`config.mk`:
```
export PLATFORM = ihp-sg13g2
export DESIGN_NAME = hazard_stall_unit
export DESIGN_NICKNAME = d
export VERILOG_FILES = /design/src/rtl/hazard_stall_unit.sv
export SDC_FILE = /design/constraint.sdc
export NUM_CORES = 1
export LEC_CHECK = 0
export BUFFER_PORTS_ARGS = -buffer_cell sg13g2_buf_2
export CORE_UTILIZATION = 35
export CTS_BUF_LIST = sg13g2_buf_16
export DETAILED_ROUTE_END_ITERATION = 12
export GPL_TIMING_DRIVEN = 0
export PLACE_DENSITY = 0.58
export SLEW_MARGIN = 20
export SYNTH_ARGS = -nofsm -noshare
export SYNTH_HDL_FRONTEND = slang
export SYNTH_SLANG_ARGS = --single-unit
```
`constraint.sdc`:
```
create_clock -name clk -period 1.48 [get_ports clk]
set_input_delay 0.296 -clock clk [delete_from_list [all_inputs] [get_ports clk]]
set_output_delay 0.296 -clock clk [all_outputs]
set_load 0.01 [all_outputs]
```
`src/rtl/hazard_stall_unit.sv`:
```
// Load-use stall and taken-branch flush control beside the ID stage, with saturating event counters.
// Define HAZARD_NOFWD_EN for datapaths without forwarding: RAW dependencies on EX/MEM also stall.
module hazard_stall_unit #(
    parameter int REG_ADDR_W   = 5,
    parameter int CNT_W        = 16,
    parameter int FLUSH_CYCLES = 1
) (
    input  logic                  clk,
    input  logic                  rst,
    input  logic                  mem_read_dx,
    input  logic [REG_ADDR_W-1:0] rt_register_dx,
    input  logic [REG_ADDR_W-1:0] rs_register_fd,
    input  logic [REG_ADDR_W-1:0] rt_register_fd,
    input  logic                  uses_rt_fd,
    input  logic                  reg_write_dx,
    input  logic [REG_ADDR_W-1:0] rd_register_dx,
    input  logic                  reg_write_xm,
    input  logic [REG_ADDR_W-1:0] rd_register_xm,
    input  logic                  branch_taken_xm,
    output logic                  pc_write,
    output logic                  fd_write,
    output logic                  fd_flush,
    output logic                  dx_bubble,
    output logic                  stall_active,
    output logic [CNT_W-1:0]      stall_count,
    output logic [CNT_W-1:0]      flush_count
);

    localparam logic [0:0] ST_RUN   = 1'b0;
    localparam logic [0:0] ST_FLUSH = 1'b1;
    localparam logic [2:0] FLUSH_LOAD = 3'(FLUSH_CYCLES - 1);

    logic [0:0] r_state;
    logic [0:0] w_state_nxt;
    logic [2:0] r_flush_left;
    logic [2:0] w_flush_left_nxt;
    logic       w_lu;
    logic       w_raw;
    logic       w_flush_accept;

    function automatic logic [CNT_W-1:0] sat_inc(input logic [CNT_W-1:0] v);
        return (&v) ? v : v + {{(CNT_W-1){1'b0}}, 1'b1};
    endfunction

    // Register 0 is hardwired zero, so it can never carry a dependency.
    assign w_lu = mem_read_dx && (rt_register_dx != '0) &&
                  ((rt_register_dx == rs_register_fd) ||
                   (uses_rt_fd && (rt_register_dx == rt_register_fd)));

`ifdef HAZARD_NOFWD_EN
    logic w_rs_dep;
    logic w_rt_dep;
    assign w_rs_dep = (rs_register_fd != '0) &&
                      ((reg_write_dx && (rd_register_dx == rs_register_fd)) ||
                       (reg_write_xm && (rd_register_xm == rs_register_fd)));
    assign w_rt_dep = uses_rt_fd && (rt_register_fd != '0) &&
                      ((reg_write_dx && (rd_register_dx == rt_register_fd)) ||
                       (reg_write_xm && (rd_register_xm == rt_register_fd)));
    assign w_raw = w_rs_dep || w_rt_dep;
`else
    logic w_unused_nofwd;
    assign w_unused_nofwd = ^{reg_write_dx, rd_register_dx, reg_write_xm, rd_register_xm};
    assign w_raw = 1'b0;
`endif

    always_comb begin
        pc_write         = 1'b1;
        fd_write         = 1'b1;
        fd_flush         = 1'b0;
        dx_bubble        = 1'b0;
        stall_active     = 1'b0;
        w_flush_accept   = 1'b0;
        w_state_nxt      = r_state;
        w_flush_left_nxt = r_flush_left;
        // Outputs hold their idle values for as long as reset is asserted.
        if (!rst) begin
            case (r_state)
                ST_RUN: begin
                    if (branch_taken_xm) begin
                        fd_flush       = 1'b1;
                        dx_bubble      = 1'b1;
                        w_flush_accept = 1'b1;
                        if (FLUSH_CYCLES > 1) begin
                            w_flush_left_nxt = FLUSH_LOAD;
                            w_state_nxt      = ST_FLUSH;
                        end
                    end else if (w_lu || w_raw) begin
                        pc_write     = 1'b0;
                        fd_write     = 1'b0;
                        dx_bubble    = 1'b1;
                        stall_active = 1'b1;
                    end
                end
                default: begin
                    fd_flush         = 1'b1;
                    dx_bubble        = 1'b1;
                    w_flush_left_nxt = r_flush_left - 3'd1;
                    if (r_flush_left <= 3'd1) begin
                        w_state_nxt = ST_RUN;
                    end
                end
            endcase
        end
    end

    always_ff @(posedge clk or posedge rst) begin
        if (rst) begin
            r_state      <= ST_RUN;
            r_flush_left <= 3'd0;
            stall_count  <= '0;
            flush_count  <= '0;
        end else begin
            r_state      <= w_state_nxt;
            r_flush_left <= w_flush_left_nxt;
            if (stall_active) begin
                stall_count <= sat_inc(stall_count);
            end
            if (w_flush_accept) begin
                flush_count <= sat_inc(flush_count);
            end
        end
    end

endmodule

```
==> out/qor.csv, run 1 <==
metric,value,unit
CTS root buf,buf_16,
Antenna Cells,0,
Tapcell Cnt,0,
clk buf depth,2,
leakage power,327.0,nW
IO Count,69,
library cells used by synthesis,29,
antenna violations before repair,0,
setup TNS,0,ns
hold_sp,r_flush_left[1]$_DFFE_PP0P_,
Hold Crit Class,register to register,
final wirelength,6842,um
Startpoint Class,primary input,
die footprint,17870,sq um
most frequent cells in the layout,"buf_2 (57), dfrbpq_1 (36), xor2_1 (24)",
Syn Area/Cell,18.03,sq um
total CTS buffers,9,
routed vias,1566,
initial core utilization,36.64,%
delay of the slowest cell on the worst path,0.15,ns
worst-path fanout max,4,
CTS tree,built,
largest net degree at the start of global routing,9,
initial drt markers,114,
Hold Path Depth,1,
unrepaired setup endpoints after global routing,false,
cell mode on critical path,buf_2,
post-route minimum period,1.370,ns
Bufs and invs on worst path,4,
"Cell Area, Synth",3407,sq um
Synth Warn #,1,
CP Data Required Time,1.18,ns
slew margin rel.,86.24,%
number of global-route vias before repair,1662,
port bufs,56,
Final Total Pwr,3.052,mW
crit path kind,primary input to output port,
"CTS clk-pin slew, worst paths",0.02,ns
synthesized netlist net count,221,
share of layout cells above drive strength 1,30.37,%
hold buffers post-CTS,0,
# rows,25,
Final ANT Viol Nets,0,
PwrDens,669.3,nW/um^2
f_max,730.0,MHz
synthesized netlist cell count,189,
RD Place Congestion,0.5203,
DP Wirelength,5153,um
worst slew pin tran,0.3451,ns
R2R Setup Slk,0.15,ns
Pre-antenna DRT Iters,4,
die width,133.7,um
peak supply drop,4340,uV
share of the clock period used by the worst path,92.56,%
"Seq/Total Area, Yosys",51.76,%
worst skew pair latency,0.16,ns
Worst EP arrival,1.07,ns
Final Setup Violations,0,
reg2reg end,flush_count[9]$_DFFE_PP0P_,
CTS H-tree lvls,3,
Hold EP,r_flush_left[1]$_DFFE_PP0P_,
"commonest non-fill, non-tap cell in the layout",buf_2,
Crit path max-delay family,buffers and inverters,
die span in y,133.7,um
Critical R2R Launch,flush_count[4]$_DFFE_PP0P_,
CP Cell Sequence,buf_2 > xor2_1 > nor4_2 > a22oi_1 > buf_4 > buf_1 > o21ai_1 > buf_2,
Tot GR Track Use,5.576,%
Crit. End Element,output port,
WL/cell,25.34,um
Clock Sink Count,36,
Via density,5.800,
status,finished clean,
Max-Cap Viols,0,
area grow syn2layout,33.81,%
DR DRC count,0,
skew final,0.001796,ns
core area,9299,sq um
GRT Residual Overflow,0,
"flops & latches, synth",36,
worst r2r path cells,5,
max-fanout violation count,0,
final hold vios,0,
ys flop type,dfrbpq_1,
count of nets after finishing,300,
first-pass GRT wire length,10910,um
slowest CP cell,nor4_2,
Final Slew Violations,0,
## metrics by stage
step / cells / hold slack, ns / setup WS, ns / utilization [%] / instance area (sq um)
floorplan: 189 / 0.2610 / 0.09972 / - / 3409
global placement: 245 / 0.2750 / -0.09847 / 42.13 / 3917
detailed placement: 255 / 0.2798 / -0.2525 / 42.91 / 3990
CTS: 270 / 0.2881 / 0.002840 / 48.59 / 4518
global route: 270 / 0.3076 / 0.004344 / 49.03 / 4560
finish: 270 / 0.2839 / 0.1101 / 49.03 / 4560
## area by class of cell
| cell class | count | area (sq um) |
|---|---|---|
| fill | 541 | 4739 |
| sequential | 36 | 1764 |
| clock inverter | 4 | 21.77 |
| inverter | 9 | 50.80 |
| multi-input combinational | 138 | 1571 |
| buffer | 4 | 39.92 |
| timing repair buffer | 70 | 704.0 |
| clock buffer | 9 | 408.2 |
## worst register-to-register path, stage delays in order (launching register included)
cell	delay [ns]
dfrbpq_1	0.21
nand3_1	0.16
nor4_2	0.35
and3_2	0.26
nand3_1	0.11
xnor2_1	0.12
## cell usage after synthesis, drive strengths merged (4+ instances only)
| library cell | count | area [sq um] |
|---|---|---|
| and4 | 4 | 58.06 |
| nor4 | 10 | 119.8 |
| dfrbpq | 36 | 1764 |
| nand3 | 12 | 108.9 |
| and2 | 6 | 54.43 |
| xnor2 | 9 | 130.6 |
| xor2 | 24 | 348.4 |
| buf | 6 | 59.88 |
| nand4 | 8 | 87.09 |
| o21ai | 5 | 45.36 |
| nor3 | 16 | 152.4 |
| nand2b | 4 | 36.29 |
| nor2 | 6 | 43.55 |
| nand2 | 13 | 94.35 |
| inv | 9 | 48.99 |
## worst max-delay path by stage
stage / to / from / cells after the start / slack, ns
2_1_floorplan: pc_write / rt_register_dx[3] / 7 / 0.1
3_3_place_gp: pc_write / rt_register_dx[3] / 9 / -0.1
4_1_cts: dx_bubble / rst / 8 / 0.003
6_report: dx_bubble / rt_register_fd[3] / 8 / 0.11
5_1_grt: dx_bubble / rt_register_fd[3] / 8 / 0.004
3_5_place_dp: pc_write / rt_register_dx[3] / 10 / -0.25
## layer usage
layer | wire length (um) | track usage [%] | vias up
Metal1 | - | - | 850
Metal2 | 3492 | 13.27 | 703
Metal3 | 3280 | 9.451 | 13
Metal4 | 70 | 0 | 0
Metal5 | 0 | 0 | -
## sequential cells by signal (all words and copies together), names as in the netlist
register and count:
r_flush_left 3, flush_count 16, r_state 1, stall_count 16
## timing repair
action,CTS,global route
pin swaps,6,6
gates resized for setup,13,7
setup endpoints to repair,7,19
hold endpoints to repair,0,0
setup buffers,3,3
## power breakdown
part | switching, mW | total [mW] | internal (mW)
clock network | 0.331 | 1.22 | 0.889
registers | 0.0762 | 1.56 | 1.48
logic | 0.124 | 0.270 | 0.146
## logic make-up after synthesis
logic type | count (synthesis) | synth area share (%)
muxes | 3 | 1.597
DFF | 36 | 51.76
buffers and inverters | 15 | 3.195
and+or+nand+nor | 89 | 25.51
AOI/OAI and AO/OA | 13 | 3.885
xor gates and xnor gates | 33 | 14.06
(Power assumes the default switching activity.)
==> inputs of run 2 (changes only) <==
--- a/config.mk
+++ b/config.mk
@@ -9,7 +9,6 @@
 export CORE_UTILIZATION = 35
 export CTS_BUF_LIST = sg13g2_buf_16
 export DETAILED_ROUTE_END_ITERATION = 12
-export GPL_TIMING_DRIVEN = 0
 export PLACE_DENSITY = 0.58
 export SLEW_MARGIN = 20
 export SYNTH_ARGS = -nofsm -noshare
==> run 2 against run 1 <==
Against the previous run:
- non-clock buffer count rose by 5
- cell area decreased by 1.6%
- register-to-register slack better by 0.04 ns
- clock power about the same
- sequential cell count is the same
- clock-buffer cell count is the same
- critical path type unchanged
- critical endpoint is now stall_active
- largest cell class unchanged
- highest routed layer unchanged
==> out/qor.csv, run 2 (synthesis results as in run 1) <==
metric,value,unit
DP Wirelength,5178,um
Max-Cap Viols,0,
RD Place Congestion,0.5208,
CP Data Required Time,1.18,ns
crit path kind,primary input to output port,
die footprint,17870,sq um
max-fanout violation count,0,
internal power,2.513,mW
core area,9299,sq um
total CTS buffers,9,
worst slew pin tran,0.2500,ns
Final Total Pwr,3.045,mW
combinational share of power,8.8,%
leakage power,327.2,nW
largest net degree at the start of global routing,9,
"CTS clk-pin slew, worst paths",0.02,ns
initial drt markers,78,
Regs by FF count,"flush_count (16), stall_count (16), r_flush_left (3)",
Startpoint Class,primary input,
port bufs,56,
peak supply drop,5946,uV
WL/cell,23.83,um
GRT Residual Overflow,0,
Clock Sink Count,36,
number of global-route vias before repair,1712,
share of the clock period used by the worst path,93.29,%
clock share of power,40.0,%
Via density,5.644,
CTS root buf,buf_16,
Hold Crit Class,register to register,
Tot GR Track Use,5.416,%
final wirelength,6552,um
die span in y,133.7,um
Bufs and invs on worst path,3,
routed vias,1552,
delay of the slowest cell on the worst path,0.21,ns
setup TNS,0,ns
final core utilization,48.27,%
Pre-antenna DRT Iters,4,
clk buf depth,2,
slowest CP cell,or4_1,
unrepaired setup endpoints after global routing,false,
first-pass GRT wire length,10900,um
Final ANT Viol Nets,0,
area grow syn2layout,31.74,%
Seq pwr share,51.1,%
skew final,0.001278,ns
CP Cell Sequence,buf_2 > or4_1 > o21ai_1 > or3_1 > inv_1 > buf_2,
status,finished clean,
Worst EP arrival,1.08,ns
post-route minimum period,1.381,ns
initial core utilization,36.64,%
CTS H-tree lvls,3,
worst-path fanout max,5,
switching part of the total,17.46,%
CTS tree,built,
most frequent cells in the layout,"buf_2 (56), dfrbpq_1 (36), xor2_1 (24)",
die width,133.7,um
Final Setup Violations,0,
slew margin rel.,90.03,%
Antenna Cells,0,
count of nets after finishing,305,
# rows,25,
f_max,724.3,MHz
share of layout cells above drive strength 1,26.18,%
IO Count,69,
Crit. End Element,output port,
cell mode on critical path,buf_2,
"commonest non-fill, non-tap cell in the layout",buf_2,
final hold vios,0,
PwrDens,678.5,nW/um^2
Tapcell Cnt,0,
Final Slew Violations,0,
DR DRC count,0,
Crit path max-delay family,simple AND/OR/NAND/NOR gates,
worst skew pair latency,0.16,ns
antenna violations before repair,0,
sw power,0.5319,mW
==> run 2: power groups by stage <==
stage,clock network (mW),registers (mW),logic (mW)
global route,1.28,1.58,0.304
CTS,1.24,1.56,0.274
detailed placement,0,1.57,0.273
floorplan,0,1.57,0.123
finish,1.22,1.56,0.269
global placement,0,1.57,0.270
==> run 2: path summary, 6_finish.rpt <==
path	cells past startpoint	slack (ns)	start	to
min in group asynchronous	3	0.61	rst	flush_count[2]$_DFFE_PP0P_
max	6	0.1	rt_register_dx[3]	stall_active
max in group asynchronous	4	0.56	rst	stall_count[10]$_DFFE_PP0P_
min	1	0.28	r_flush_left[2]$_DFFE_PP0P_	r_flush_left[2]$_DFFE_PP0P_
min reg2reg	1	0.28	r_flush_left[2]$_DFFE_PP0P_	r_flush_left[2]$_DFFE_PP0P_
max reg2reg	5	0.19	stall_count[5]$_DFFE_PP0P_	stall_count[10]$_DFFE_PP0P_
==> run 2: area by class of cell <==
class                   count  area [sq um]
multi-input cells         138          1546
inverters                   9         50.80
clock buffers               9         408.2
repair buffers             79         698.5
fillers                   552          4810
clock inverters             4         21.77
flip-flops and latches     36          1764
==> run 2: timing repair <==
| item | CTS | global route |
|---|---|---|
| setup buffers | 0 | 1 |
| endpoints found under the setup margin | 0 | 4 |
| resized for setup | 0 | 1 |
| hold buffers | 0 | 0 |
==> run 2: per-stage QoR <==
stage	instances	cell area [sq um]	hold slack (ns)	setup slack, ns
after floorplan	189	3409	0.2610	0.09972
after global placement	261	4041	0.2741	-0.01025
after detailed placement	261	4041	0.2735	-0.0004561
after CTS	274	4471	0.2861	0.03482
after global routing	275	4489	0.3020	0.009263
final	275	4489	0.2812	0.09936
==> run 2: per-layer routing <==
metal   global-route usage, %  routed length, um  vias to the layer above
Metal2                  13.06               3379                      676
Metal3                  9.011               3112                       16
Metal1                      -                  -                      860
Metal4                0.05255                 60                        0
Metal5                      0                  0                        -
==> inputs of run 3 (changes only) <==
--- a/config.mk
+++ b/config.mk
@@ -5,11 +5,12 @@
 export SDC_FILE = /design/constraint.sdc
 export NUM_CORES = 1
 export LEC_CHECK = 0
+export ABC_AREA = 1
 export BUFFER_PORTS_ARGS = -buffer_cell sg13g2_buf_2
 export CORE_UTILIZATION = 35
 export CTS_BUF_LIST = sg13g2_buf_16
 export DETAILED_ROUTE_END_ITERATION = 12
-export PLACE_DENSITY = 0.58
+export PLACE_DENSITY = 0.57
 export SLEW_MARGIN = 20
 export SYNTH_ARGS = -nofsm -noshare
 export SYNTH_HDL_FRONTEND = slang
==> run 3 against run 2 <==
Against the previous run:
- the run now ends with setup timing unresolved
- first-iteration DRC count shrank 15%
- die area grew 5.6%
- worst setup slack lost 0.24 ns
- largest power group unchanged
- combinational power grew 25%
- synthesized cell count grew 21%
- clock-buffer cell count is the same
==> out/qor.csv, run 3 <==
metric,value,unit
"commonest non-fill, non-tap cell in the layout",buf_2,
Max-Cap Viols,0,
# rows,26,
synthesized netlist net count,261,
"CTS clk-pin slew, worst paths",0.02,ns
CP Cell Sequence,nand2_2 > nor3_2 > nand4_1 > nor3_2 > nand4_1 > nor3_2 > nand3_1 > buf_4 > buf_16 > buf_8 > nand3_1 > nand2_2,
final core utilization,51.34,%
peak supply drop,6733,uV
violated checks,setup timing,
worst-path fanout max,8,
setup ws final,-0.1446,ns
worst slew pin tran,0.2597,ns
Area after DPL,4453,sq um
DP Wirelength,5420,um
synth cell count leaders,"dfrbpq_1 (36), nand2_1 (25), nand2_2 (25)",
clk buf depth,2,
PwrDens,597.0,nW/um^2
Syn Area/Cell,16.01,sq um
"count leader, synth",dfrbpq_1,
GRT Residual Overflow,0,
final cell area excluding filler cells,5135,sq um
Final Total Pwr,3.065,mW
routed vias,1780,
final wirelength,7294,um
"Cell Area, Synth",3667,sq um
WL Metal2,3978,um
crit path kind,register to register,
largest net degree at the start of global routing,9,
IO Count,69,
cell mode on critical path,nor3_2,
ys flop type,dfrbpq_1,
top cell type's share of synthesized area,48.10,%
most frequent cells in the layout,"buf_2 (56), buf_1 (44), nand2_2 (37)",
"Cell Count, Final, Fillers Out",345,
Clock Sink Count,36,
leakage power,337.3,nW
Hold Crit Class,register to register,
delay of the slowest cell on the worst path,0.19,ns
antenna violations before repair,0,
RD Place Congestion,0.5664,
Pre-antenna DRT Iters,4,
total CTS buffers,9,
DR DRC count,0,
max-fanout violation count,0,
CP Data Required Time,1.52,ns
hold buffers post-CTS,0,
Metal3 wire len,3291,um
port bufs,56,
WL/cell,21.14,um
slowest CP cell,nand4_1,
post-route minimum period,1.625,ns
slew margin rel.,89.64,%
Final Setup Violations,16,
Metal4 WL,23,um
Crit. End Element,register,
highest routed metal layer,Metal4,
f_max,615.5,MHz
die width,137.4,um
status,finished with violations,
setup TNS,-2.034,ns
"Seq/Total Area, Yosys",48.10,%
skew final,0.003659,ns
Final Slew Violations,0,
library cells used by synthesis,23,
Crit path max-delay family,simple AND/OR/NAND/NOR gates,
placed cell count,317,
Final ANT Viol Nets,0,
Bufs and invs on worst path,3,
unrepaired setup endpoints after global routing,true,
share of layout cells above drive strength 1,37.10,%
first-pass GRT wire length,11600,um
Via density,5.159,
Tot GR Track Use,5.482,%
die footprint,18870,sq um
Synth Warn #,1,
die span in y,137.4,um
count of nets after finishing,375,
Startpoint Class,register,
Worst EP arrival,1.67,ns
core area,10000,sq um
final hold vios,0,
largest area contributor in the netlist,dfrbpq_1,
CTS root buf,buf_16,
worst skew pair latency,0.16,ns
area grow syn2layout,40.03,%
"flops & latches, synth",36,
Min Hold Slack,0.2782,ns
Synth area leaders,"dfrbpq_1 (48%), xnor2_1 (9.5%), nand2_2 (7.4%)",
initial drt markers,66,
number of global-route vias before repair,1894,
Antenna Cells,0,
pre-CTS setup slack,-0.08800,ns
Regs by FF count,"flush_count (16), stall_count (16), r_flush_left (3)",
CTS H-tree lvls,3,
share of the clock period used by the worst path,109.8,%
synthesized netlist cell count,229,
initial core utilization,36.67,%
Tapcell Cnt,0,
CTS tree,built,
==> run 3: cell types whose count changed after synthesis, sizes merged, moves of 4 or more <==
cell | previous run | this run
nand2 | 13 | 50
nor2 | 6 | 13
xor2 | 24 | 8
nand3 | 12 | 24
xnor2 | 9 | 24
nor3 | 16 | 10
o21ai | 5 | 10
and4 | 4 | 0
inv | 9 | 21
nor4 | 10 | 0
==> run 3: timing repair <==
item	4_1_cts	5_1_grt
endpoints found under the setup margin	15	35
setup buffers	6	9
gates resized for setup	3	21
pin swaps	8	9
==> run 3: kinds of logic after synthesis <==
group	synth area share, %
DFF	48.10
AOI/OAI and AO/OA	3.958
buffers and inverters	5.591
and+or+nand+nor	29.69
xor gates and xnor gates	12.67
==> run 3: final cells by class <==
type,instances,area [sq um]
fill,585,4866
sequential,36,1767
multi-input combinational,165,1758
timing repair buffer,110,1058
clock buffer,9,408.2
inverter,21,121.6
clock inverter,4,21.77
==> run 3: path summary, 6_finish.rpt <==
path / startpoint / endpoint / slack, ns / depth (start not counted)
worst max register to register: stall_count[1]$_DFFE_PP0P_ / stall_count[6]$_DFFE_PP0P_ / -0.14 / 12
max in group asynchronous: rst / flush_count[12]$_DFFE_PP0P_ / 0.39 / 5
worst max-delay path: stall_count[1]$_DFFE_PP0P_ / stall_count[6]$_DFFE_PP0P_ / -0.14 / 12
worst min-delay path: r_flush_left[2]$_DFFE_PP0P_ / r_flush_left[2]$_DFFE_PP0P_ / 0.28 / 1
min in group asynchronous: rst / stall_count[15]$_DFFE_PP0P_ / 0.53 / 3
worst min register to register: r_flush_left[2]$_DFFE_PP0P_ / r_flush_left[2]$_DFFE_PP0P_ / 0.28 / 1
==> run 3: layer usage <==
layer	global-route usage, %	vias to the layer above
Metal1	-	994
Metal2	13.49	776
Metal3	8.964	10
Metal4	0.02449	0
Metal5	0	-
==> run 3: power by group <==
group / switching (mW) / internal (mW) / total, mW
Clock: 0.342 / 0.890 / 1.23
Sequential: 0.0323 / 1.46 / 1.50
Combinational: 0.167 / 0.169 / 0.337
